<file path="config.mk">
export PLATFORM = asap7
export DESIGN_NAME = io_mem_burst_access_flat
export DESIGN_NICKNAME = d
export VERILOG_FILES = /design/src/rtl/io_mem_burst_access_if.sv /design/src/rtl/io_mem_burst_access.sv /design/src/flat_wrapper.sv
export SDC_FILE = /design/constraint.sdc
export NUM_CORES = 1
export LEC_CHECK = 0
export BUFFER_PORTS_ARGS = -buffer_cell BUFx2_ASAP7_75t_R
export CORE_MARGIN = 1
export CORE_UTILIZATION = 57
export CORNER = BC
export CTS_CLUSTER_SIZE = 16
export DETAILED_ROUTE_END_ITERATION = 8
export PLACE_DENSITY = 0.79
export SYNTH_ARGS = -nofsm -noshare
export SYNTH_HDL_FRONTEND = slang
export SYNTH_SLANG_ARGS = --single-unit
export TNS_END_PERCENT = 10
</file>
<file path="constraint.sdc">
# times in ps, capacitances in fF
create_clock -name clk -period 380 [get_ports clk]
set_input_delay 38 -clock clk [delete_from_list [all_inputs] [get_ports clk]]
set_output_delay 38 -clock clk [all_outputs]
set_load 1 [all_outputs]
</file>
<file path="src/rtl/io_mem_burst_access_if.sv">
// ============================================================================
// Module   : io_mem_burst_access_if
// Brief    : Host request/response channel plus global/local/stream target buses
// Revision : 1.0
// ============================================================================
`default_nettype none

interface io_mem_burst_access_if #(
   parameter int DATA_L = 32,
   parameter int ADDR_L = 32,
   parameter int LEN_L  = 4,
   parameter int N_PE   = 8
);
   logic                         req_vld;
   logic                         req_rdy;
   logic                         req_wr;
   logic [ADDR_L-1:0]            req_addr;
   logic [DATA_L-1:0]            req_data;
   logic [LEN_L-1:0]             req_len;

   logic [ADDR_L-1:0]            glb_addr;
   logic                         glb_vld;
   logic                         glb_wr_en;
   logic [DATA_L-1:0]            glb_wr_data;
   logic [DATA_L-1:0]            glb_rd_data;
   logic                         glb_rd_data_vld;

   logic [ADDR_L-1:0]            loc_addr;
   logic [N_PE-1:0]              loc_vld;
   logic [N_PE-1:0]              loc_wr_en;
   logic [DATA_L-1:0]            loc_wr_data;
   logic [N_PE-1:0][DATA_L-1:0]  loc_rd_data;
   logic [N_PE-1:0]              loc_rd_data_vld;

   logic [ADDR_L-1:0]            str_addr;
   logic                         str_wr_vld;
   logic                         str_rd_vld;
   logic [DATA_L-1:0]            str_wr_data;
   logic [DATA_L-1:0]            str_rd_data;
   logic                         str_rd_data_vld;

   logic                         rsp_vld;
   logic                         rsp_rdy;
   logic [DATA_L-1:0]            rsp_data;
   logic                         rsp_err;
   logic                         busy;
   logic                         err_timeout;

   modport master (
      output req_vld, req_wr, req_addr, req_data, req_len,
      output glb_rd_data, glb_rd_data_vld, loc_rd_data, loc_rd_data_vld,
      output str_rd_data, str_rd_data_vld, rsp_rdy,
      input  req_rdy, glb_addr, glb_vld, glb_wr_en, glb_wr_data,
      input  loc_addr, loc_vld, loc_wr_en, loc_wr_data,
      input  str_addr, str_wr_vld, str_rd_vld, str_wr_data,
      input  rsp_vld, rsp_data, rsp_err, busy, err_timeout
   );

   modport slave (
      input  req_vld, req_wr, req_addr, req_data, req_len,
      input  glb_rd_data, glb_rd_data_vld, loc_rd_data, loc_rd_data_vld,
      input  str_rd_data, str_rd_data_vld, rsp_rdy,
      output req_rdy, glb_addr, glb_vld, glb_wr_en, glb_wr_data,
      output loc_addr, loc_vld, loc_wr_en, loc_wr_data,
      output str_addr, str_wr_vld, str_rd_vld, str_wr_data,
      output rsp_vld, rsp_data, rsp_err, busy, err_timeout
   );
endinterface

`default_nettype wire

</file>
<file path="src/rtl/io_mem_burst_access.sv">
// ============================================================================
// Module   : io_mem_burst_access
// Brief    : Burst-capable host access engine for global/local/stream memories
// Revision : 1.0
// ============================================================================
`default_nettype none

module io_mem_burst_access #(
   parameter int DATA_L           = 32,
   parameter int ADDR_L           = 32,
   parameter int ADDR_TYPE_L      = 2,
   parameter int TYPE_GLOBAL      = 0,
   parameter int TYPE_LOCAL       = 1,
   parameter int TYPE_STREAM      = 2,
   parameter int N_PE             = 8,
   parameter int LOCAL_MEM_ADDR_L = 10,
   parameter int LEN_L            = 4,
   parameter int FIFO_DEPTH       = 8,
   parameter int TIMEOUT_CYC      = 64
) (
   input wire logic             clk,
   input wire logic             rst,
   io_mem_burst_access_if.slave bus
);
   localparam int BANK_L = $clog2(N_PE);
   localparam int PTR_L  = $clog2(FIFO_DEPTH);
   localparam int CNT_L  = PTR_L + 1;
   localparam int TMO_L  = $clog2(TIMEOUT_CYC + 1);
   localparam int OFS_L  = ADDR_L - ADDR_TYPE_L;

   typedef enum logic [1:0] {ST_IDLE, ST_WR, ST_RD, ST_DRAIN} state_t;
   state_t r_state, w_state_nxt;

   logic [ADDR_TYPE_L-1:0] r_type;
   logic [ADDR_L-1:0]      r_addr;
   logic [LEN_L-1:0]       r_left;
   logic [CNT_L-1:0]       r_outst, r_fcnt;
   logic [TMO_L-1:0]       r_tmo;
   logic [PTR_L-1:0]       r_wptr, r_rptr;
   logic [DATA_L-1:0]      r_fdata [FIFO_DEPTH];
   logic [FIFO_DEPTH-1:0]  r_ferr;
   logic                   r_err_timeout;

   logic                   w_accept, w_req_legal, w_cur_legal, w_credit, w_issue, w_inc;
   logic                   w_tgt_vld, w_rsp_push, w_err_push, w_push, w_pop, w_tmo_hit;
   logic [DATA_L-1:0]      w_tgt_data;
   logic [ADDR_TYPE_L-1:0] w_req_type;
   logic [ADDR_L-1:0]      w_addr_nxt;

   function automatic logic type_legal(input logic [ADDR_TYPE_L-1:0] t);
      return (t == ADDR_TYPE_L'(TYPE_GLOBAL)) || (t == ADDR_TYPE_L'(TYPE_LOCAL)) ||
             (t == ADDR_TYPE_L'(TYPE_STREAM));
   endfunction

   function automatic logic [N_PE-1:0] bank_oh(input logic [ADDR_L-1:0] a);
      return N_PE'(1) << a[LOCAL_MEM_ADDR_L +: BANK_L];
   endfunction

   assign w_req_type  = bus.req_addr[ADDR_L-1 -: ADDR_TYPE_L];
   assign w_req_legal = type_legal(w_req_type);
   assign w_cur_legal = type_legal(r_type);
   assign w_accept    = bus.req_vld && (r_state == ST_IDLE);
   // Type field is held; only the offset part wraps, carrying across local banks.
   assign w_addr_nxt  = {r_addr[ADDR_L-1 -: ADDR_TYPE_L], r_addr[OFS_L-1:0] + OFS_L'(1)};
   assign w_credit    = ({1'b0, r_outst} + {1'b0, r_fcnt}) < (CNT_L+1)'(FIFO_DEPTH);
   assign w_tmo_hit   = (r_outst != '0) && !w_tgt_vld && (r_tmo == TMO_L'(TIMEOUT_CYC - 1));
   assign w_issue     = (r_state == ST_RD) && w_credit && !w_tmo_hit;
   assign w_inc       = w_issue && w_cur_legal;
   assign w_rsp_push  = w_tgt_vld && (r_outst != '0);
   assign w_err_push  = w_issue && !w_cur_legal;
   assign w_push      = w_rsp_push || w_err_push;
   assign w_pop       = bus.rsp_vld && bus.rsp_rdy;

   assign bus.req_rdy     = (r_state == ST_IDLE);
   assign bus.busy        = (r_state != ST_IDLE);
   assign bus.rsp_vld     = (r_fcnt != '0);
   assign bus.rsp_data    = bus.rsp_vld ? r_fdata[r_rptr] : '0;
   assign bus.rsp_err     = bus.rsp_vld && r_ferr[r_rptr];
   assign bus.err_timeout = r_err_timeout;

   always_comb begin
      w_tgt_vld  = 1'b0;
      w_tgt_data = '0;
      if (r_type == ADDR_TYPE_L'(TYPE_GLOBAL)) begin
         w_tgt_vld  = bus.glb_rd_data_vld;
         w_tgt_data = bus.glb_rd_data;
      end else if (r_type == ADDR_TYPE_L'(TYPE_LOCAL)) begin
         for (int i = 0; i < N_PE; i++) begin
            if (bus.loc_rd_data_vld[i]) begin
               w_tgt_vld  = 1'b1;
               w_tgt_data = bus.loc_rd_data[i];
            end
         end
      end else if (r_type == ADDR_TYPE_L'(TYPE_STREAM)) begin
         w_tgt_vld  = bus.str_rd_data_vld;
         w_tgt_data = bus.str_rd_data;
      end
   end

   always_comb begin
      w_state_nxt = r_state;
      case (r_state)
         ST_IDLE:  if (w_accept) w_state_nxt = !bus.req_wr ? ST_RD : (w_req_legal ? ST_WR : ST_IDLE);
         ST_WR:    w_state_nxt = ST_IDLE;
         ST_RD:    if (w_tmo_hit) w_state_nxt = ST_IDLE;
                   else if (w_issue && (r_left == '0)) w_state_nxt = ST_DRAIN;
         ST_DRAIN: if (w_tmo_hit || (r_outst == '0)) w_state_nxt = ST_IDLE;
         default:  w_state_nxt = ST_IDLE;
      endcase
   end

   always_ff @(posedge clk or negedge rst) begin
      if (!rst) begin
         r_state       <= ST_IDLE;
         r_type        <= '0;
         r_addr        <= '0;
         r_left        <= '0;
         r_outst       <= '0;
         r_fcnt        <= '0;
         r_tmo         <= '0;
         r_wptr        <= '0;
         r_rptr        <= '0;
         r_ferr        <= '0;
         r_err_timeout <= 1'b0;
      end else begin
         r_state <= w_state_nxt;
         if (w_accept) begin
            r_type <= w_req_type;
            r_addr <= bus.req_addr;
            r_left <= bus.req_len;
         end else if (w_issue) begin
            r_addr <= w_addr_nxt;
            if (r_left != '0) r_left <= r_left - LEN_L'(1);
         end
         if (w_tmo_hit)                  r_outst <= '0;
         else if (w_inc && !w_rsp_push)  r_outst <= r_outst + CNT_L'(1);
         else if (!w_inc && w_rsp_push)  r_outst <= r_outst - CNT_L'(1);
         if ((r_outst == '0) || w_rsp_push || w_tmo_hit) r_tmo <= '0;
         else                                            r_tmo <= r_tmo + TMO_L'(1);
         if (w_accept)       r_err_timeout <= 1'b0;
         else if (w_tmo_hit) r_err_timeout <= 1'b1;
         if (w_push) begin
            r_ferr[r_wptr] <= w_err_push;
            r_wptr         <= r_wptr + PTR_L'(1);
         end
         if (w_pop) r_rptr <= r_rptr + PTR_L'(1);
         if (w_push && !w_pop)      r_fcnt <= r_fcnt + CNT_L'(1);
         else if (!w_push && w_pop) r_fcnt <= r_fcnt - CNT_L'(1);
      end
   end

   always_ff @(posedge clk) begin
      if (w_push) r_fdata[r_wptr] <= w_err_push ? '0 : w_tgt_data;
   end

   // Target strobes are single-cycle registered pulses; addresses/data hold between strobes.
   always_ff @(posedge clk or negedge rst) begin
      if (!rst) begin
         bus.glb_addr    <= '0;
         bus.glb_vld     <= 1'b0;
         bus.glb_wr_en   <= 1'b0;
         bus.glb_wr_data <= '0;
         bus.loc_addr    <= '0;
         bus.loc_vld     <= '0;
         bus.loc_wr_en   <= '0;
         bus.loc_wr_data <= '0;
         bus.str_addr    <= '0;
         bus.str_wr_vld  <= 1'b0;
         bus.str_rd_vld  <= 1'b0;
         bus.str_wr_data <= '0;
      end else begin
         bus.glb_vld    <= 1'b0;
         bus.glb_wr_en  <= 1'b0;
         bus.loc_vld    <= '0;
         bus.loc_wr_en  <= '0;
         bus.str_wr_vld <= 1'b0;
         bus.str_rd_vld <= 1'b0;
         if (w_accept && bus.req_wr && w_req_legal) begin
            if (w_req_type == ADDR_TYPE_L'(TYPE_GLOBAL)) begin
               bus.glb_vld     <= 1'b1;
               bus.glb_wr_en   <= 1'b1;
               bus.glb_addr    <= bus.req_addr;
               bus.glb_wr_data <= bus.req_data;
            end else if (w_req_type == ADDR_TYPE_L'(TYPE_LOCAL)) begin
               bus.loc_vld     <= bank_oh(bus.req_addr);
               bus.loc_wr_en   <= bank_oh(bus.req_addr);
               bus.loc_addr    <= bus.req_addr;
               bus.loc_wr_data <= bus.req_data;
            end else begin
               bus.str_wr_vld  <= 1'b1;
               bus.str_addr    <= bus.req_addr;
               bus.str_wr_data <= bus.req_data;
            end
         end else if (w_inc) begin
            if (r_type == ADDR_TYPE_L'(TYPE_GLOBAL)) begin
               bus.glb_vld  <= 1'b1;
               bus.glb_addr <= r_addr;
            end else if (r_type == ADDR_TYPE_L'(TYPE_LOCAL)) begin
               bus.loc_vld  <= bank_oh(r_addr);
               bus.loc_addr <= r_addr;
            end else begin
               bus.str_rd_vld <= 1'b1;
               bus.str_addr   <= r_addr;
            end
         end
      end
   end
endmodule

`default_nettype wire

</file>
<file path="src/flat_wrapper.sv">
// flat-port wrapper written by rule: the top's interface ports become plain ports
module io_mem_burst_access_flat 
#(
   parameter int DATA_L           = 32,
   parameter int ADDR_L           = 32,
   parameter int ADDR_TYPE_L      = 2,
   parameter int TYPE_GLOBAL      = 0,
   parameter int TYPE_LOCAL       = 1,
   parameter int TYPE_STREAM      = 2,
   parameter int N_PE             = 8,
   parameter int LOCAL_MEM_ADDR_L = 10,
   parameter int LEN_L            = 4,
   parameter int FIFO_DEPTH       = 8,
   parameter int TIMEOUT_CYC      = 64
)
  (clk, rst, bus_req_vld, bus_req_wr, bus_req_addr, bus_req_data, bus_req_len, bus_glb_rd_data, bus_glb_rd_data_vld, bus_loc_rd_data, bus_loc_rd_data_vld, bus_str_rd_data, bus_str_rd_data_vld, bus_rsp_rdy, bus_req_rdy, bus_glb_addr, bus_glb_vld, bus_glb_wr_en, bus_glb_wr_data, bus_loc_addr, bus_loc_vld, bus_loc_wr_en, bus_loc_wr_data, bus_str_addr, bus_str_wr_vld, bus_str_rd_vld, bus_str_wr_data, bus_rsp_vld, bus_rsp_data, bus_rsp_err, bus_busy, bus_err_timeout);
  io_mem_burst_access_if #(.DATA_L(DATA_L), .ADDR_L(ADDR_L), .LEN_L(LEN_L), .N_PE(N_PE)) bus_i ();
  input wire logic clk;
  input wire logic rst;
  input wire logic [$bits(bus_i.req_vld)-1:0] bus_req_vld;
  input wire logic [$bits(bus_i.req_wr)-1:0] bus_req_wr;
  input wire logic [$bits(bus_i.req_addr)-1:0] bus_req_addr;
  input wire logic [$bits(bus_i.req_data)-1:0] bus_req_data;
  input wire logic [$bits(bus_i.req_len)-1:0] bus_req_len;
  input wire logic [$bits(bus_i.glb_rd_data)-1:0] bus_glb_rd_data;
  input wire logic [$bits(bus_i.glb_rd_data_vld)-1:0] bus_glb_rd_data_vld;
  input wire logic [$bits(bus_i.loc_rd_data)-1:0] bus_loc_rd_data;
  input wire logic [$bits(bus_i.loc_rd_data_vld)-1:0] bus_loc_rd_data_vld;
  input wire logic [$bits(bus_i.str_rd_data)-1:0] bus_str_rd_data;
  input wire logic [$bits(bus_i.str_rd_data_vld)-1:0] bus_str_rd_data_vld;
  input wire logic [$bits(bus_i.rsp_rdy)-1:0] bus_rsp_rdy;
  output wire logic [$bits(bus_i.req_rdy)-1:0] bus_req_rdy;
  output wire logic [$bits(bus_i.glb_addr)-1:0] bus_glb_addr;
  output wire logic [$bits(bus_i.glb_vld)-1:0] bus_glb_vld;
  output wire logic [$bits(bus_i.glb_wr_en)-1:0] bus_glb_wr_en;
  output wire logic [$bits(bus_i.glb_wr_data)-1:0] bus_glb_wr_data;
  output wire logic [$bits(bus_i.loc_addr)-1:0] bus_loc_addr;
  output wire logic [$bits(bus_i.loc_vld)-1:0] bus_loc_vld;
  output wire logic [$bits(bus_i.loc_wr_en)-1:0] bus_loc_wr_en;
  output wire logic [$bits(bus_i.loc_wr_data)-1:0] bus_loc_wr_data;
  output wire logic [$bits(bus_i.str_addr)-1:0] bus_str_addr;
  output wire logic [$bits(bus_i.str_wr_vld)-1:0] bus_str_wr_vld;
  output wire logic [$bits(bus_i.str_rd_vld)-1:0] bus_str_rd_vld;
  output wire logic [$bits(bus_i.str_wr_data)-1:0] bus_str_wr_data;
  output wire logic [$bits(bus_i.rsp_vld)-1:0] bus_rsp_vld;
  output wire logic [$bits(bus_i.rsp_data)-1:0] bus_rsp_data;
  output wire logic [$bits(bus_i.rsp_err)-1:0] bus_rsp_err;
  output wire logic [$bits(bus_i.busy)-1:0] bus_busy;
  output wire logic [$bits(bus_i.err_timeout)-1:0] bus_err_timeout;
  assign bus_i.req_vld = bus_req_vld;
  assign bus_i.req_wr = bus_req_wr;
  assign bus_i.req_addr = bus_req_addr;
  assign bus_i.req_data = bus_req_data;
  assign bus_i.req_len = bus_req_len;
  assign bus_i.glb_rd_data = bus_glb_rd_data;
  assign bus_i.glb_rd_data_vld = bus_glb_rd_data_vld;
  assign bus_i.loc_rd_data = bus_loc_rd_data;
  assign bus_i.loc_rd_data_vld = bus_loc_rd_data_vld;
  assign bus_i.str_rd_data = bus_str_rd_data;
  assign bus_i.str_rd_data_vld = bus_str_rd_data_vld;
  assign bus_i.rsp_rdy = bus_rsp_rdy;
  assign bus_req_rdy = bus_i.req_rdy;
  assign bus_glb_addr = bus_i.glb_addr;
  assign bus_glb_vld = bus_i.glb_vld;
  assign bus_glb_wr_en = bus_i.glb_wr_en;
  assign bus_glb_wr_data = bus_i.glb_wr_data;
  assign bus_loc_addr = bus_i.loc_addr;
  assign bus_loc_vld = bus_i.loc_vld;
  assign bus_loc_wr_en = bus_i.loc_wr_en;
  assign bus_loc_wr_data = bus_i.loc_wr_data;
  assign bus_str_addr = bus_i.str_addr;
  assign bus_str_wr_vld = bus_i.str_wr_vld;
  assign bus_str_rd_vld = bus_i.str_rd_vld;
  assign bus_str_wr_data = bus_i.str_wr_data;
  assign bus_rsp_vld = bus_i.rsp_vld;
  assign bus_rsp_data = bus_i.rsp_data;
  assign bus_rsp_err = bus_i.rsp_err;
  assign bus_busy = bus_i.busy;
  assign bus_err_timeout = bus_i.err_timeout;
  io_mem_burst_access #(.DATA_L(DATA_L), .ADDR_L(ADDR_L), .ADDR_TYPE_L(ADDR_TYPE_L), .TYPE_GLOBAL(TYPE_GLOBAL), .TYPE_LOCAL(TYPE_LOCAL), .TYPE_STREAM(TYPE_STREAM), .N_PE(N_PE), .LOCAL_MEM_ADDR_L(LOCAL_MEM_ADDR_L), .LEN_L(LEN_L), .FIFO_DEPTH(FIFO_DEPTH), .TIMEOUT_CYC(TIMEOUT_CYC)) u_core (.clk(clk), .rst(rst), .bus(bus_i));
endmodule
</file>
Word-level counts from Yosys, hierarchy flattened
Memories as Yosys holds them, arrays and structs flattened.
Index checks and enable logic that the tools add are counted.

operators by class
  order comparisons = 4
  bitwise gates (word level) = 2
  add/sub/neg operators = 10
  mux-type cells = 86
  eq/ne operators = 17
  reduce and logical (&&, ||, !) cells = 58
  shifts and indexed selects = 2

operators with widths
  cell                     count
  $mux W32                 30
  $mux W8                  7
  $mux W4                  8
  $add A30 B1 Y30 const B  1
  $mux W1                  30
  $mux W30                 1
  $logic_and A1 B1 Y1      18
  $reduce_bool A2 Y1       8
  $shl A1 B3 Y8 const A    2
  $reduce_and A3 Y1        4
  $reduce_bool A4 Y1       3
  $sub A4 B1 Y4 const B    3
  $mux W2                  5
  $reduce_and A5 Y1        2
  $add A4 B1 Y4 const B    2
  $bwmux W8                1
  $eq A2 B2 Y1 const B     4
  $logic_not A4 Y1         2
  $logic_or A1 B1 Y1       8
  $lt A3 B4 Y1 const B     2
  $ne A2 B1 Y1 const B     4
  $ne A2 B2 Y1 const B     4
  $pmux W2 S4              1
  $add A7 B1 Y7 const B    1
  15 further kinds         28

storage, ports and cells
  logic and storage cells = 204
  register bits after elaboration = 282
  memory bits (writable) = 256
  memories kept = 1
  input port bits = 403

memory list
  memory          depth  width  rd ports  clocked after Yosys merged registers in  wr ports  RTL line                   text
  u_core.r_fdata  8      32     1         0                                        1         io_mem_burst_access.sv:40  logic [DATA_L-1:0] r_fdata [FIFO_DEPTH];

Depth between registers and ports, before layout
Gate-level depths: netlist of the first run.

  depth after elaboration = 21
  gate-level depth with buffers = 15
  gate-level depth less buffers = 11

Worst setup path before layout of the first run
Ideal clock, no wire load.

  path kind = register -> register
  from = reg u_core.r_tmo[0]
  to = reg u_core.r_fcnt[1]
  path buffers = 2
  setup slack = 36.3 ps
  cell stages (with the launch flop) = 14
  data required time = 364.7 ps
  arrival time = 328.4 ps
  period minus slack after synthesis = 343.7 ps
  cells stage by stage = DFFASRHQNx1 > OR5x1 > OR2x2 > NOR2x1 > AOI21x1 > AO21x2 > BUFx4f > BUFx3 > NAND2x1 > FAx1 > AND3x1 > OA211x2 > AO21x1 > AOI211x1

on the way
  cells in the longest elaborated chain, start to end = 9
  elaborated cells between the ends (all ways) = 11

RTL lines
  what                          RTL line                    text
  start: declaration            io_mem_burst_access.sv:38   logic [TMO_L-1:0] r_tmo;
  start signal: assignment      io_mem_burst_access.sv:139  else r_tmo <= r_tmo + TMO_L'(1);
  $eq A7 B6 Y1 (*)              io_mem_burst_access.sv:66   assign w_tmo_hit = (r_outst != '0) && !w_tgt_vld && (r_tmo == TMO_L'(TIMEOUT_CYC - 1));
  $logic_and A1 B1 Y1 (*)       io_mem_burst_access.sv:66
  $logic_not A1 Y1 (*)          io_mem_burst_access.sv:67   assign w_issue = (r_state == ST_RD) && w_credit && !w_tmo_hit;
  $logic_and A1 B1 Y1 (*)       io_mem_burst_access.sv:67
  $logic_and A1 B1 Y1 (*)       io_mem_burst_access.sv:70   assign w_err_push = w_issue && !w_cur_legal;
  $logic_or A1 B1 Y1 (*)        io_mem_burst_access.sv:71   assign w_push = w_rsp_push || w_err_push;
  $logic_not A1 Y1              io_mem_burst_access.sv:148  else if (!w_push && w_pop) r_fcnt <= r_fcnt - CNT_L'(1);
  $logic_and A1 B1 Y1           io_mem_burst_access.sv:148
  $reduce_bool A2 Y1 (no line)  -
  end signal: assignment        io_mem_burst_access.sv:147  if (w_push && !w_pop) r_fcnt <= r_fcnt + CNT_L'(1);
  end signal: assignment        io_mem_burst_access.sv:148
  end: declaration              io_mem_burst_access.sv:37   logic [CNT_L-1:0] r_outst, r_fcnt;

Mark *: on every way between the ends. The rest lies on a longest branch, timed or not.
A chain may end at the register's enable or synchronous reset.

Worst setup path after layout of the first run
  from = reg u_core.r_rptr[0]
  to = out bus_rsp_err

on the way
  cells in the longest elaborated chain, start to end = 3

RTL lines
  what                           RTL line                    text
  start: declaration             io_mem_burst_access.sv:39   logic [PTR_L-1:0] r_wptr, r_rptr;
  start signal: assignment       io_mem_burst_access.sv:146  if (w_pop) r_rptr <= r_rptr + PTR_L'(1);
  $bmux W1 S3                    io_mem_burst_access.sv:78   assign bus.rsp_err = bus.rsp_vld && r_ferr[r_rptr];
  $mux W1 (not written as such)  io_mem_burst_access.sv:78
  $logic_and A1 B1 Y1            io_mem_burst_access.sv:78
  end: declaration               flat_wrapper.sv:47          output wire logic [$bits(bus_i.rsp_err)-1:0] bus_rsp_err;

No other way between the ends. The select of a mux whose other input is x is not followed.

==> run_summary.xml, run 1 <==
<?xml version="1.0" encoding="UTF-8"?>
<metrics>
  <group name="run_status">
    <metric name="run_status" unit="">finished with violations</metric>
    <metric name="failed_checks" unit="">hold timing</metric>
  </group>
  <group name="synth">
    <metric name="postSynth.topFlopCell" unit="">DFFASRHQNx1</metric>
    <metric name="fraction_of_post_synthesis_cell_area_in_the_top_cell_type_by_area" unit="%">24.9</metric>
    <metric name="synth_area_leaders" unit="">DFFASRHQNx1 25%, DFFHQNx1 17%, AOI21x1 11%</metric>
    <metric name="average_instance_area_after_synthesis" unit="um2">0.130</metric>
    <metric name="ys_warn_count" unit="">1</metric>
    <metric name="distinct_cell_type_count_after_synthesis" unit="">41</metric>
    <metric name="yosys.cell_count.top_type" unit="">INVx1</metric>
    <metric name="share_of_the_yosys_chip_area_belonging_to_registers" unit="%">42.2</metric>
    <metric name="syn-instance-count" unit="">3312</metric>
    <metric name="synth_async_sr_flop_share" unit="%">52.4</metric>
    <metric name="postSynthRegisterBits" unit="">538</metric>
    <metric name="synth_commonest_cells" unit="">455 x INVx1, 420 x AOI21x1, 282 x DFFASRHQNx1</metric>
    <metric name="netlist_area" unit="um2">430</metric>
    <metric name="yosys.area.top_type" unit="">DFFASRHQNx1</metric>
  </group>
  <group name="floorplanning">
    <metric name="ios" unit="">652</metric>
    <metric name="die_y" unit="um">29.5</metric>
    <metric name="chipWidth" unit="um">29.5</metric>
    <metric name="placement_rows" unit="">101</metric>
    <metric name="floorplan.initialDensity" unit="%">57.5</metric>
    <metric name="design.core.area" unit="um2">748</metric>
    <metric name="die_area" unit="um2">868</metric>
  </group>
  <group name="critical_path">
    <metric name="worst_path_dominant_cell_family" unit="">buffers and inverters</metric>
    <metric name="cp_slowest_cell" unit="">BUFx3</metric>
    <metric name="setup.worst_path.end" unit="">bus_rsp_err</metric>
    <metric name="timing.setup.critical_path_class" unit="">register to primary output</metric>
    <metric name="worst_r2r_startpoint" unit="">u_core.r_type[0]</metric>
    <metric name="timing.critical_path.slowest_cell_delay" unit="ps">53</metric>
    <metric name="path_depth" unit="">7</metric>
    <metric name="worstPathBufferInverterCount" unit="">4</metric>
    <metric name="reg2reg_to" unit="">u_core.r_fcnt[1]</metric>
    <metric name="cp_cell_sequence" unit="">BUFx6f -&gt; BUFx3 -&gt; INVx1 -&gt; OA211x2 -&gt; AO21x1 -&gt; OA211x2 -&gt; BUFx2</metric>
    <metric name="setup.reg_to_reg.worst_slack" unit="ps">44</metric>
    <metric name="setup.worst_path.end_class" unit="">primary output</metric>
    <metric name="critical_path_required" unit="ps">342</metric>
    <metric name="crit_path_start_kind" unit="">register</metric>
    <metric name="path_max_fanout" unit="">54</metric>
    <metric name="worst_ep_arrival_time" unit="ps">314</metric>
    <metric name="timing.critical_path.from" unit="">u_core.r_rptr[0]</metric>
    <metric name="timing.reg2reg.worst_path_depth" unit="">11</metric>
    <metric name="critical-path-top-cell-by-count" unit="">OA211x2</metric>
  </group>
  <group name="sta">
    <metric name="worst-slew-pin-transition" unit="ps">316</metric>
    <metric name="maxSlewHeadroom" unit="%">1.19</metric>
    <metric name="fin_hold_ws" unit="ps">-4.22</metric>
    <metric name="rsz_0062_raised_after_global_routing" unit="">false</metric>
    <metric name="finalHoldViolations" unit="">2</metric>
    <metric name="report.final.slew_viol_count" unit="">0</metric>
    <metric name="layout_min_cycle_time" unit="ps">352</metric>
    <metric name="final.setup.tns" unit="ps">0</metric>
    <metric name="max_freq" unit="MHz">2840</metric>
    <metric name="part_of_the_cycle_the_worst_path_needs" unit="%">92.7</metric>
    <metric name="finalSetupViolCount" unit="">0</metric>
    <metric name="worst_clock_skew" unit="ps">7.38</metric>
  </group>
  <group name="pwr">
    <metric name="power_density" unit="mW/mm2">26100</metric>
    <metric name="seq_power_share" unit="%">33.8</metric>
    <metric name="p_int" unit="mW">7.98</metric>
    <metric name="p_switching" unit="mW">5.24</metric>
    <metric name="leakage" unit="nW">267</metric>
    <metric name="clock_power_share" unit="%">13.1</metric>
    <metric name="max-vdd-ir-drop" unit="mV">16.3</metric>
    <metric name="power.share.combinational" unit="%">53.1</metric>
    <metric name="switching_share" unit="%">39.7</metric>
  </group>
  <group name="drt">
    <metric name="ant_nets" unit="">0</metric>
    <metric name="drc" unit="">0</metric>
    <metric name="drt-initial-drc-count" unit="">812</metric>
    <metric name="m2Wirelength" unit="um">3630</metric>
    <metric name="route.detailed.vias_per_inst" unit="">7.98</metric>
    <metric name="drt-pass1-iter-count" unit="">6</metric>
    <metric name="detail_route.wirelength" unit="um">12400</metric>
    <metric name="drt-wirelength-per-cell" unit="um">2.76</metric>
    <metric name="wl_m3" unit="um">5890</metric>
    <metric name="routed-via-count" unit="">35733</metric>
    <metric name="detailroute.wirelength.m4" unit="um">2180</metric>
  </group>
  <group name="cells_and_area">
    <metric name="layout-drive-gt1-share" unit="%">35.6</metric>
    <metric name="nFillCells" unit="">4057</metric>
    <metric name="area_growth_from_synthesis_to_layout" unit="%">17.7</metric>
    <metric name="finalNetCount" unit="">4612</metric>
    <metric name="antenna-diode-count" unit="">0</metric>
  </group>
  <group name="global_route">
    <metric name="grtUsageTotal" unit="%">16.6</metric>
    <metric name="first_pass_grt_wire_length" unit="um">18100</metric>
    <metric name="grt.busiest_layer" unit="">M2</metric>
    <metric name="vias_in_the_first_global_route" unit="">30704</metric>
    <metric name="m3_usage" unit="%">33.0</metric>
    <metric name="gr-usage-m4" unit="%">7.22</metric>
    <metric name="grt_remaining_overflow" unit="">0</metric>
    <metric name="grt_max_degree" unit="">115</metric>
    <metric name="grt_util_m2" unit="%">36.2</metric>
  </group>
  <group name="clocking">
    <metric name="cts_num_sinks" unit="">538</metric>
    <metric name="clkLatencyLatePin" unit="ps">72</metric>
    <metric name="total_cts_buffers" unit="">39</metric>
    <metric name="cts.repair.resized" unit="">0</metric>
    <metric name="h-tree-depth" unit="">2</metric>
    <metric name="ctsLongestPathBuffers" unit="">3</metric>
    <metric name="tritoncts" unit="">built</metric>
    <metric name="ctsRootBufferMaster" unit="">BUFx8</metric>
    <metric name="clk_slew_on_worst_s_h_paths" unit="ps">14</metric>
  </group>
  <group name="placement">
    <metric name="numPortBuffers" unit="">651</metric>
    <metric name="final_estimated_routing_congestion_in_global_placement" unit="">0.639</metric>
    <metric name="place_hpwl" unit="um">8850</metric>
  </group>
  <group name="worst_hold_path">
    <metric name="hold_path_class" unit="">input port to async pin</metric>
  </group>
  <group name="flow_run">
    <metric name="drv_cap" unit="">0</metric>
  </group>
</metrics>
==> through the flow <==
stage	setup WS [ps]	instance area, um2	power [mW]	std cells	utilization, %
after floorplan	36.3	442	10.1	3593	-
after CTS	28.3	506	13.2	4479	67.7
final	27.8	506	13.2	4480	67.7
after global routing	16.9	506	13.6	4480	67.7
after detailed placement	44.4	484	11.5	4299	64.7
after global placement	46.9	484	11.4	4299	64.7
==> cell usage in the layout (no fill, tap or decap), drive strengths merged, types with 8 or more instances in the layout <==
master	Yosys	final
AND4	10	10
DFFHQN	256	256
NOR2	48	48
NAND2	189	189
AO32	39	39
OR3	101	101
OR2	8	8
AO221	65	65
BUF	281	913
XOR2	12	12
OAI21	19	19
AND2	164	164
INV	455	457
AO21	274	274
XNOR2	13	13
TIEHI	1	282
OR4	18	18
OA211	141	141
DFFASRHQN	282	282
AND3	256	256
OA21	239	239
AOI21	420	420
==> sequential cells by signal, summed over array words and instances (netlist names), 3 cells and up <==
name and flops:
u_core.r_wptr 3, u_core.bus.loc_addr 32, u_core.bus.glb_addr 32, u_core.r_left 4, u_core.r_tmo 7, u_core.bus.loc_wr_en 8, u_core.bus.loc_wr_data 32, u_core.r_outst 4
u_core.bus.str_wr_data 32, u_core.bus.str_addr 32, u_core.r_addr 32, u_core.bus.loc_vld 8, u_core.r_ferr 8, u_core.r_fdata 256, u_core.r_rptr 3, u_core.r_fcnt 4
u_core.bus.glb_wr_data 32
==> power groups by stage <==
stage                     logic, mW  clock network [mW]  registers (mW)
after floorplan                5.65                   0            4.43
after global placement         6.87                   0            4.52
after detailed placement       6.93                   0            4.53
after CTS                      6.98                1.73            4.47
after global routing           7.30                1.79            4.52
final                          7.02                1.73            4.47
==> kinds of logic after synthesis <==
group | count (synthesis) | synth area share [%]
adders and majority gates | 2 | 0.0949
DFF | 538 | 42.2
and+or+nand+nor | 803 | 16.6
xor gates and xnor gates | 25 | 0.932
other | 1 | 0.0102
AOI/OAI and AO/OA | 1207 | 30.6
buffers and inverters | 736 | 9.55
==> worst reg2reg max path, stage by stage (launching register included) <==
cell         delay (ps)
DFFASRHQNx1          59
INVx1                19
OA211x2              34
AO21x1               22
AND2x2               21
AO21x2               30
NAND2x1              20
FAx1                 42
AND3x1               18
OA211x2              25
AO21x1               17
AOI211x1             11
==> routing by layer <==
| metal | vias up | part of all wire, % |
|---|---|---|
| M1 | 12731 | - |
| M4 | 530 | 18 |
| M2 | 19170 | 29 |
| M7 | - | 0 |
| M3 | 3288 | 48 |
| M6 | 4 | 0.13 |
| M5 | 10 | 5.4 |
==> repair_timing <==
action                    in CTS  in global routing
hold endpoints to repair     206                  2
hold buffers                 119                  1
setup buffers                  0                  0
==> worst min path at each step <==
stage                                            end                   from
final                      u_core.bus.loc_wr_data[5]                    rst
after global routing       u_core.bus.str_wr_data[3]        bus_req_data[3]
after CTS                 u_core.bus.str_wr_data[20]       bus_req_data[20]
after detailed placement       u_core.r_fdata[1][14]  u_core.r_fdata[1][14]
after global placement         u_core.r_fdata[1][15]  u_core.r_fdata[1][15]
after floorplan               u_core.bus.err_timeout                    rst
==> final cells by class <==
type / count / area (um2) / area share, %
multi-input combinational: 2037 / 207 / 41.0
clock inverter: 2 / 0.248 / 0.0490
inverter: 455 / 19.9 / 3.93
tap: 253 / 7.38 / 1.46
clock buffer: 59 / 13.2 / 2.61
sequential: 538 / 182 / 35.9
tie: 282 / 12.3 / 2.44
timing repair buffer: 854 / 64.3 / 12.7
Power figures use the tool's default switching activity.
==> run 2, diff against run 1 <==
Settings changed: GPL_TIMING_DRIVEN from default to 0.
==> run 2 against run 1 <==
Against the previous run:
- the run now ends clean
- setup slack worse by 7.3 ps
- die area unchanged
- wire length up 9.5%
- clock skew increased by 1.1 ps
- clock-buffer cell count is 2 lower
- combinational power increased by 6.6%
- critical path type is now register to register
- largest cell class unchanged
==> run_summary.xml, run 2 (same netlist as run 1, synthesis figures left out) <==
<?xml version="1.0" encoding="UTF-8"?>
<metrics>
  <group name="run_status">
    <metric name="run_status" unit="">complete, no violations</metric>
  </group>
  <group name="drt">
    <metric name="m2Wirelength" unit="um">4020</metric>
    <metric name="ant_nets" unit="">0</metric>
    <metric name="detail_route.wirelength" unit="um">13600</metric>
    <metric name="drt-pass1-iter-count" unit="">4</metric>
    <metric name="routed-via-count" unit="">37104</metric>
    <metric name="drt-initial-drc-count" unit="">936</metric>
    <metric name="wl_m3" unit="um">6500</metric>
    <metric name="route.detailed.vias_per_inst" unit="">7.87</metric>
    <metric name="drt-wirelength-per-cell" unit="um">2.88</metric>
    <metric name="drc" unit="">0</metric>
    <metric name="detailroute.wirelength.m4" unit="um">2360</metric>
  </group>
  <group name="sta">
    <metric name="layout_min_cycle_time" unit="ps">360</metric>
    <metric name="rsz_0062_raised_after_global_routing" unit="">false</metric>
    <metric name="report.final.slew_viol_count" unit="">0</metric>
    <metric name="finalHoldViolations" unit="">0</metric>
    <metric name="worst-slew-pin-transition" unit="ps">185</metric>
    <metric name="finalSetupViolCount" unit="">0</metric>
    <metric name="part_of_the_cycle_the_worst_path_needs" unit="%">94.6</metric>
    <metric name="worst_clock_skew" unit="ps">8.45</metric>
    <metric name="maxSlewHeadroom" unit="%">42.1</metric>
    <metric name="max_freq" unit="MHz">2780</metric>
  </group>
  <group name="critical_path">
    <metric name="timing.critical_path.from" unit="">u_core.r_tmo[1]</metric>
    <metric name="setup.worst_path.end_class" unit="">register</metric>
    <metric name="critical_path_required" unit="ps">436</metric>
    <metric name="path_max_fanout" unit="">19</metric>
    <metric name="timing.critical_path.slowest_cell_delay" unit="ps">48</metric>
    <metric name="setup.worst_path.end" unit="">u_core.r_fcnt[1]</metric>
    <metric name="setup.reg_to_reg.worst_slack" unit="ps">20</metric>
    <metric name="cp_slowest_cell" unit="">DFFASRHQNx1</metric>
    <metric name="cp_cell_sequence" unit="">OR5x1 -&gt; OR2x2 -&gt; NOR2x1 -&gt; AOI21x1 -&gt; AO21x2 -&gt; BUFx4f -&gt; NAND2x1 -&gt; FAx1 -&gt; AND3x1 -&gt; OA211x2 -&gt; AO21x1 -&gt; AOI211x1</metric>
    <metric name="reg2reg_to" unit="">u_core.r_fcnt[1]</metric>
    <metric name="timing.reg2reg.worst_path_depth" unit="">12</metric>
    <metric name="worst_r2r_startpoint" unit="">u_core.r_tmo[1]</metric>
    <metric name="timing.setup.critical_path_class" unit="">register to register</metric>
    <metric name="crit_path_start_kind" unit="">register</metric>
    <metric name="worst_ep_arrival_time" unit="ps">415</metric>
  </group>
  <group name="worst_hold_path">
    <metric name="holdPathStages" unit="">5</metric>
    <metric name="hold_path_class" unit="">input port to register</metric>
  </group>
  <group name="floorplanning">
    <metric name="ios" unit="">652</metric>
    <metric name="floorplan.initialDensity" unit="%">57.5</metric>
    <metric name="die_y" unit="um">29.5</metric>
    <metric name="design.core.area" unit="um2">748</metric>
    <metric name="chipWidth" unit="um">29.5</metric>
    <metric name="placement_rows" unit="">101</metric>
    <metric name="die_area" unit="um2">868</metric>
  </group>
  <group name="cells_and_area">
    <metric name="finalNetCount" unit="">4848</metric>
    <metric name="antenna-diode-count" unit="">0</metric>
    <metric name="final_common_cell" unit="">BUFx2</metric>
    <metric name="final-instance-count-excl-fill" unit="">4715</metric>
    <metric name="layout-drive-gt1-share" unit="%">39.0</metric>
    <metric name="area_growth_from_synthesis_to_layout" unit="%">21.8</metric>
    <metric name="top_register" unit="">u_core.r_fdata</metric>
    <metric name="final_cell_mix" unit="">1055 x BUFx2, 453 x INVx1, 420 x AOI21x1</metric>
    <metric name="largest_reg_flops" unit="">256</metric>
    <metric name="postLayoutCoreUtil" unit="%">70.0</metric>
  </group>
  <group name="clocking">
    <metric name="clkLatencyLatePin" unit="ps">74</metric>
    <metric name="ctsRootBufferMaster" unit="">BUFx8</metric>
    <metric name="total_cts_buffers" unit="">39</metric>
    <metric name="h-tree-depth" unit="">2</metric>
    <metric name="ctsLongestPathBuffers" unit="">3</metric>
    <metric name="tritoncts" unit="">built</metric>
    <metric name="cts_num_sinks" unit="">538</metric>
    <metric name="clk_slew_on_worst_s_h_paths" unit="ps">11</metric>
  </group>
  <group name="pwr">
    <metric name="max-vdd-ir-drop" unit="mV">18.2</metric>
    <metric name="power_density" unit="mW/mm2">26200</metric>
    <metric name="leakage" unit="nW">280</metric>
  </group>
  <group name="global_route">
    <metric name="gr-usage-m4" unit="%">7.83</metric>
    <metric name="grt.busiest_layer" unit="">M2</metric>
    <metric name="grt_util_m2" unit="%">39.6</metric>
    <metric name="grtUsageTotal" unit="%">18.3</metric>
    <metric name="vias_in_the_first_global_route" unit="">32796</metric>
    <metric name="first_pass_grt_wire_length" unit="um">19700</metric>
    <metric name="grt_remaining_overflow" unit="">0</metric>
    <metric name="m3_usage" unit="%">37.1</metric>
    <metric name="grt_max_degree" unit="">94</metric>
  </group>
  <group name="placement">
    <metric name="dpl.cell_count" unit="">4496</metric>
    <metric name="numPortBuffers" unit="">647</metric>
    <metric name="final_estimated_routing_congestion_in_global_placement" unit="">0.653</metric>
    <metric name="place_hpwl" unit="um">10600</metric>
  </group>
  <group name="flow_run">
    <metric name="drv_cap" unit="">0</metric>
  </group>
</metrics>
[run 2: cell types whose count changed in the layout (fill, tap and decap cells not counted), sizes merged]
cell / previous run / this run
BUF: 913 / 1147
CKINVDC: 0 / 1
[run 2: per-stage QoR]
stage	hold slack, ps	area (um2)	setup TNS [ps]	setup slack (ps)	power, mW
after floorplan	21.1	442	0	36.3	10.1
after global placement	35.9	497	-3056	-32.5	11.7
after detailed placement	36.2	498	-29.1	-22.7	11.8
after CTS	0.0331	523	0	9.23	13.6
after global routing	0.0823	524	0	9.86	14.1
final	3.87	524	0	20.4	13.7
[run 2: worst min-delay path by stage]
stage	startpoint	endpoint	slack, ps
after floorplan	rst	u_core.bus.err_timeout	21
after detailed placement	u_core.r_fdata[1][19]	u_core.r_fdata[1][19]	36
after global placement	u_core.r_fdata[1][26]	u_core.r_fdata[1][26]	36
after CTS	bus_req_data[19]	u_core.bus.glb_wr_data[19]	0.03
final	bus_req_len[2]	u_core.r_left[2]	4
after global routing	bus_req_data[25]	u_core.bus.str_wr_data[25]	0.08
[run 2: repair_timing]
item,CTS,global route
pin swaps,2,2
hold buffers,146,2
setup buffers,3,9
endpoints found under the hold margin,257,2
gates resized for setup,1,1
setup endpoints to repair,1,1
[run 2: final cells by class]
type | count | area (um2)
Clock inverter | 3 | 0.627
Tie cell | 282 | 12.3
Multi-Input combinational cell | 2037 | 207
Buffer | 280 | 21.1
Clock buffer | 57 | 13.3
Fill cell | 4032 | 224
Tap cell | 253 | 7.38
Inverter | 455 | 19.9
Sequential cell | 538 | 182
Timing Repair Buffer | 810 | 60.0
[run 2: power breakdown]
| part | internal (mW) | switching [mW] |
|---|---|---|
| clock network | 0.968 | 0.807 |
| registers | 3.79 | 0.661 |
| logic | 3.44 | 4.04 |
| total | 8.20 | 5.51 |
[run 2: routing by layer]
layer,part of all wire [%],vias to the layer above
M1,-,13202
M6,0.015,2
M2,30,19823
M3,48,3534
M7,0,-
M5,5.1,10
M4,17,533
[run 2: worst max-delay path: cells and delay by family, from the launching register on]
family                     cells  cell delay (ps)
DFF                            1               48
AOI/OAI and AO/OA              5               93
adders and majority gates      1               43
buffers and inverters          1               28
and+or+nand+nor                5              123
==> run 3, diff against run 2 <==
Settings changed: CORE_ASPECT_RATIO from default to 0.7.
==> run 3 against run 2 <==
Against the previous run:
- register-to-register slack better by 6 ps
- clock skew fell by 0.056 ps
- final cell count is 1.1% lower
- setup slack improved by 5.9 ps
- clock-buffer cell count fell by 4
- worst hold slack got worse by 1.0 ps
- sequential share of layout area up 0.13 points
- die area increased by 0.21%
- flip-flop and latch count did not move
- maximum frequency rose by 1.7%
==> run_summary.xml, run 3 (same netlist as run 1, synthesis figures left out) <==
<?xml version="1.0" encoding="UTF-8"?>
<metrics>
  <group name="pwr">
    <metric name="max-vdd-ir-drop" unit="mV">12.1</metric>
    <metric name="power_density" unit="mW/mm2">26200</metric>
    <metric name="finalPower" unit="mW">13.7</metric>
    <metric name="leakage" unit="nW">279</metric>
  </group>
  <group name="flow_run">
    <metric name="drv_cap" unit="">0</metric>
  </group>
  <group name="critical_path">
    <metric name="setup.reg_to_reg.worst_slack" unit="ps">26</metric>
    <metric name="timing.critical_path.from" unit="">u_core.r_tmo[0]</metric>
    <metric name="timing.reg2reg.worst_path_depth" unit="">12</metric>
    <metric name="path_max_fanout" unit="">19</metric>
    <metric name="cp_cell_sequence" unit="">OR5x1 -&gt; OR2x2 -&gt; NOR2x1 -&gt; AOI21x1 -&gt; AO21x2 -&gt; BUFx4f -&gt; NAND2x2 -&gt; FAx1 -&gt; AND3x1 -&gt; OA211x2 -&gt; AO21x1 -&gt; AOI211x1</metric>
    <metric name="critical_path_required" unit="ps">442</metric>
    <metric name="cp_slowest_cell" unit="">DFFASRHQNx1</metric>
    <metric name="timing.critical_path.slowest_cell_delay" unit="ps">53</metric>
    <metric name="crit_path_start_kind" unit="">register</metric>
    <metric name="setup.worst_path.end" unit="">u_core.r_fcnt[1]</metric>
    <metric name="worst_ep_arrival_time" unit="ps">416</metric>
    <metric name="worst_r2r_startpoint" unit="">u_core.r_tmo[0]</metric>
    <metric name="timing.setup.critical_path_class" unit="">register to register</metric>
    <metric name="setup.worst_path.end_class" unit="">register</metric>
    <metric name="reg2reg_to" unit="">u_core.r_fcnt[1]</metric>
  </group>
  <group name="worst_hold_path">
    <metric name="hold_path_class" unit="">input port to register</metric>
    <metric name="worst_hold_startpoint" unit="">bus_req_addr[7]</metric>
  </group>
  <group name="placement">
    <metric name="place_hpwl" unit="um">10400</metric>
    <metric name="final_estimated_routing_congestion_in_global_placement" unit="">0.667</metric>
    <metric name="numPortBuffers" unit="">647</metric>
  </group>
  <group name="sta">
    <metric name="report.final.slew_viol_count" unit="">0</metric>
    <metric name="rsz_0062_raised_after_global_routing" unit="">false</metric>
    <metric name="part_of_the_cycle_the_worst_path_needs" unit="%">93.1</metric>
    <metric name="layout_min_cycle_time" unit="ps">354</metric>
    <metric name="maxSlewHeadroom" unit="%">26.0</metric>
    <metric name="finalSetupViolCount" unit="">0</metric>
    <metric name="finalHoldViolations" unit="">0</metric>
    <metric name="final.setup.tns" unit="ps">0</metric>
    <metric name="worst_clock_skew" unit="ps">8.39</metric>
    <metric name="max_freq" unit="MHz">2830</metric>
    <metric name="worst-slew-pin-transition" unit="ps">237</metric>
  </group>
  <group name="cells_and_area">
    <metric name="finalNetCount" unit="">4841</metric>
    <metric name="area_growth_from_synthesis_to_layout" unit="%">21.3</metric>
    <metric name="top_register" unit="">u_core.r_fdata</metric>
    <metric name="nFillCells" unit="">4057</metric>
    <metric name="final_cell_mix" unit="">1049 x BUFx2, 453 x INVx1, 420 x AOI21x1</metric>
    <metric name="multi_input_comb_area" unit="um2">207</metric>
    <metric name="final_common_cell" unit="">BUFx2</metric>
    <metric name="seqCellArea" unit="um2">182</metric>
    <metric name="largest_reg_flops" unit="">256</metric>
    <metric name="postLayoutCoreUtil" unit="%">70.2</metric>
    <metric name="layout-drive-gt1-share" unit="%">38.9</metric>
    <metric name="antenna-diode-count" unit="">0</metric>
  </group>
  <group name="floorplanning">
    <metric name="placement_rows" unit="">84</metric>
    <metric name="die_y" unit="um">25.0</metric>
    <metric name="design.core.area" unit="um2">743</metric>
    <metric name="die_area" unit="um2">870</metric>
    <metric name="floorplan.initialDensity" unit="%">57.8</metric>
    <metric name="ios" unit="">652</metric>
    <metric name="chipWidth" unit="um">34.8</metric>
  </group>
  <group name="global_route">
    <metric name="grt_max_degree" unit="">106</metric>
    <metric name="vias_in_the_first_global_route" unit="">32495</metric>
    <metric name="grt_remaining_overflow" unit="">0</metric>
    <metric name="grtUsageTotal" unit="%">17.7</metric>
    <metric name="first_pass_grt_wire_length" unit="um">19100</metric>
  </group>
  <group name="clocking">
    <metric name="ctsLongestPathBuffers" unit="">3</metric>
    <metric name="h-tree-depth" unit="">2</metric>
    <metric name="cts_num_sinks" unit="">538</metric>
    <metric name="tritoncts" unit="">built</metric>
    <metric name="clkLatencyLatePin" unit="ps">76</metric>
    <metric name="total_cts_buffers" unit="">39</metric>
    <metric name="ctsRootBufferMaster" unit="">BUFx8</metric>
    <metric name="clk_slew_on_worst_s_h_paths" unit="ps">13</metric>
  </group>
  <group name="drt">
    <metric name="routed-via-count" unit="">36901</metric>
    <metric name="detail_route.wirelength" unit="um">13200</metric>
    <metric name="m2Wirelength" unit="um">4230</metric>
    <metric name="drc" unit="">0</metric>
    <metric name="wl_m3" unit="um">5820</metric>
    <metric name="drt-initial-drc-count" unit="">970</metric>
    <metric name="drt-pass1-iter-count" unit="">4</metric>
    <metric name="ant_nets" unit="">0</metric>
    <metric name="route.detailed.vias_per_inst" unit="">7.92</metric>
    <metric name="detailroute.wirelength.m4" unit="um">2500</metric>
    <metric name="drt-wirelength-per-cell" unit="um">2.84</metric>
  </group>
  <group name="run_status">
    <metric name="run_status" unit="">complete, no violations</metric>
  </group>
</metrics>
## run 3: changes by cell type in the layout (fill, tap and decap cells not counted)
cell     previous run  this run
BUFx2            1055      1049
BUFx3              44        39
INVx2               2         1
INVx3               0         1
NAND2x1           188       187
NAND2x2             1         2
## run 3: worst min-delay path by stage
stage / end / slack (ps) / cells past startpoint
floorplan: u_core.bus.err_timeout / 21 / 0
detailed placement: u_core.r_fdata[1][15] / 36 / 1
global route: u_core.r_addr[9] / 0.5 / 4
global placement: u_core.r_fdata[1][18] / 36 / 1
CTS: u_core.r_addr[7] / 0.05 / 4
finish: u_core.r_addr[7] / 3 / 4
## run 3: power breakdown
| group | switching, mW | internal, mW | total, mW |
|---|---|---|---|
| sequential | 0.668 | 3.79 | 4.46 |
| clock | 0.795 | 0.955 | 1.75 |
| combinational | 4.05 | 3.42 | 7.47 |
| total | 5.51 | 8.16 | 13.7 |
## run 3: area by class of cell
| class | count | area share [%] |
|---|---|---|
| buffer | 280 | 4.04 |
| clock buffer | 53 | 2.50 |
| clock inverter | 3 | 0.120 |
| inverter | 455 | 3.82 |
| multi-input combinational | 2037 | 39.8 |
| sequential | 538 | 34.8 |
| tap | 211 | 1.18 |
| tie | 282 | 2.36 |
| timing repair buffer | 803 | 11.4 |
## run 3: per-stage QoR
stage                     setup WS (ps)  hold WS [ps]  std cells  cell area, um2
after global placement            -57.7          35.9       4451             496
after detailed placement          -19.2          36.3       4454             497
final                              26.3          2.84       4662             522
after floorplan                    36.3          21.1       3593             442
after global routing               13.3         0.526       4662             522
after CTS                          7.83        0.0511       4656             521
## run 3: what timing repair did
action,in CTS,in global routing
setup buffers,2,5
endpoints found under the hold margin,276,2
gates resized for setup,1,3
pin swaps,2,2
endpoints found under the setup margin,2,1
hold buffers,144,2
## run 3: worst max-delay path: cells and delay by family (launching register included)
kind	cells	cell delay (ps)
adders and majority gates	1	40
and+or+nand+nor	5	121
DFF	1	53
AOI/OAI and AO/OA	5	93
buffers and inverters	1	29
## run 3: metal layers
layer / vias up / track usage, % / part of all wire (%)
M7: - / 0 / 0.0076
M6: 4 / 0.170 / 0.20
M5: 20 / 4.73 / 4.9
M4: 592 / 9.37 / 19
M3: 3672 / 33.0 / 44
M2: 19429 / 40.5 / 32
M1: 13184 / - / -
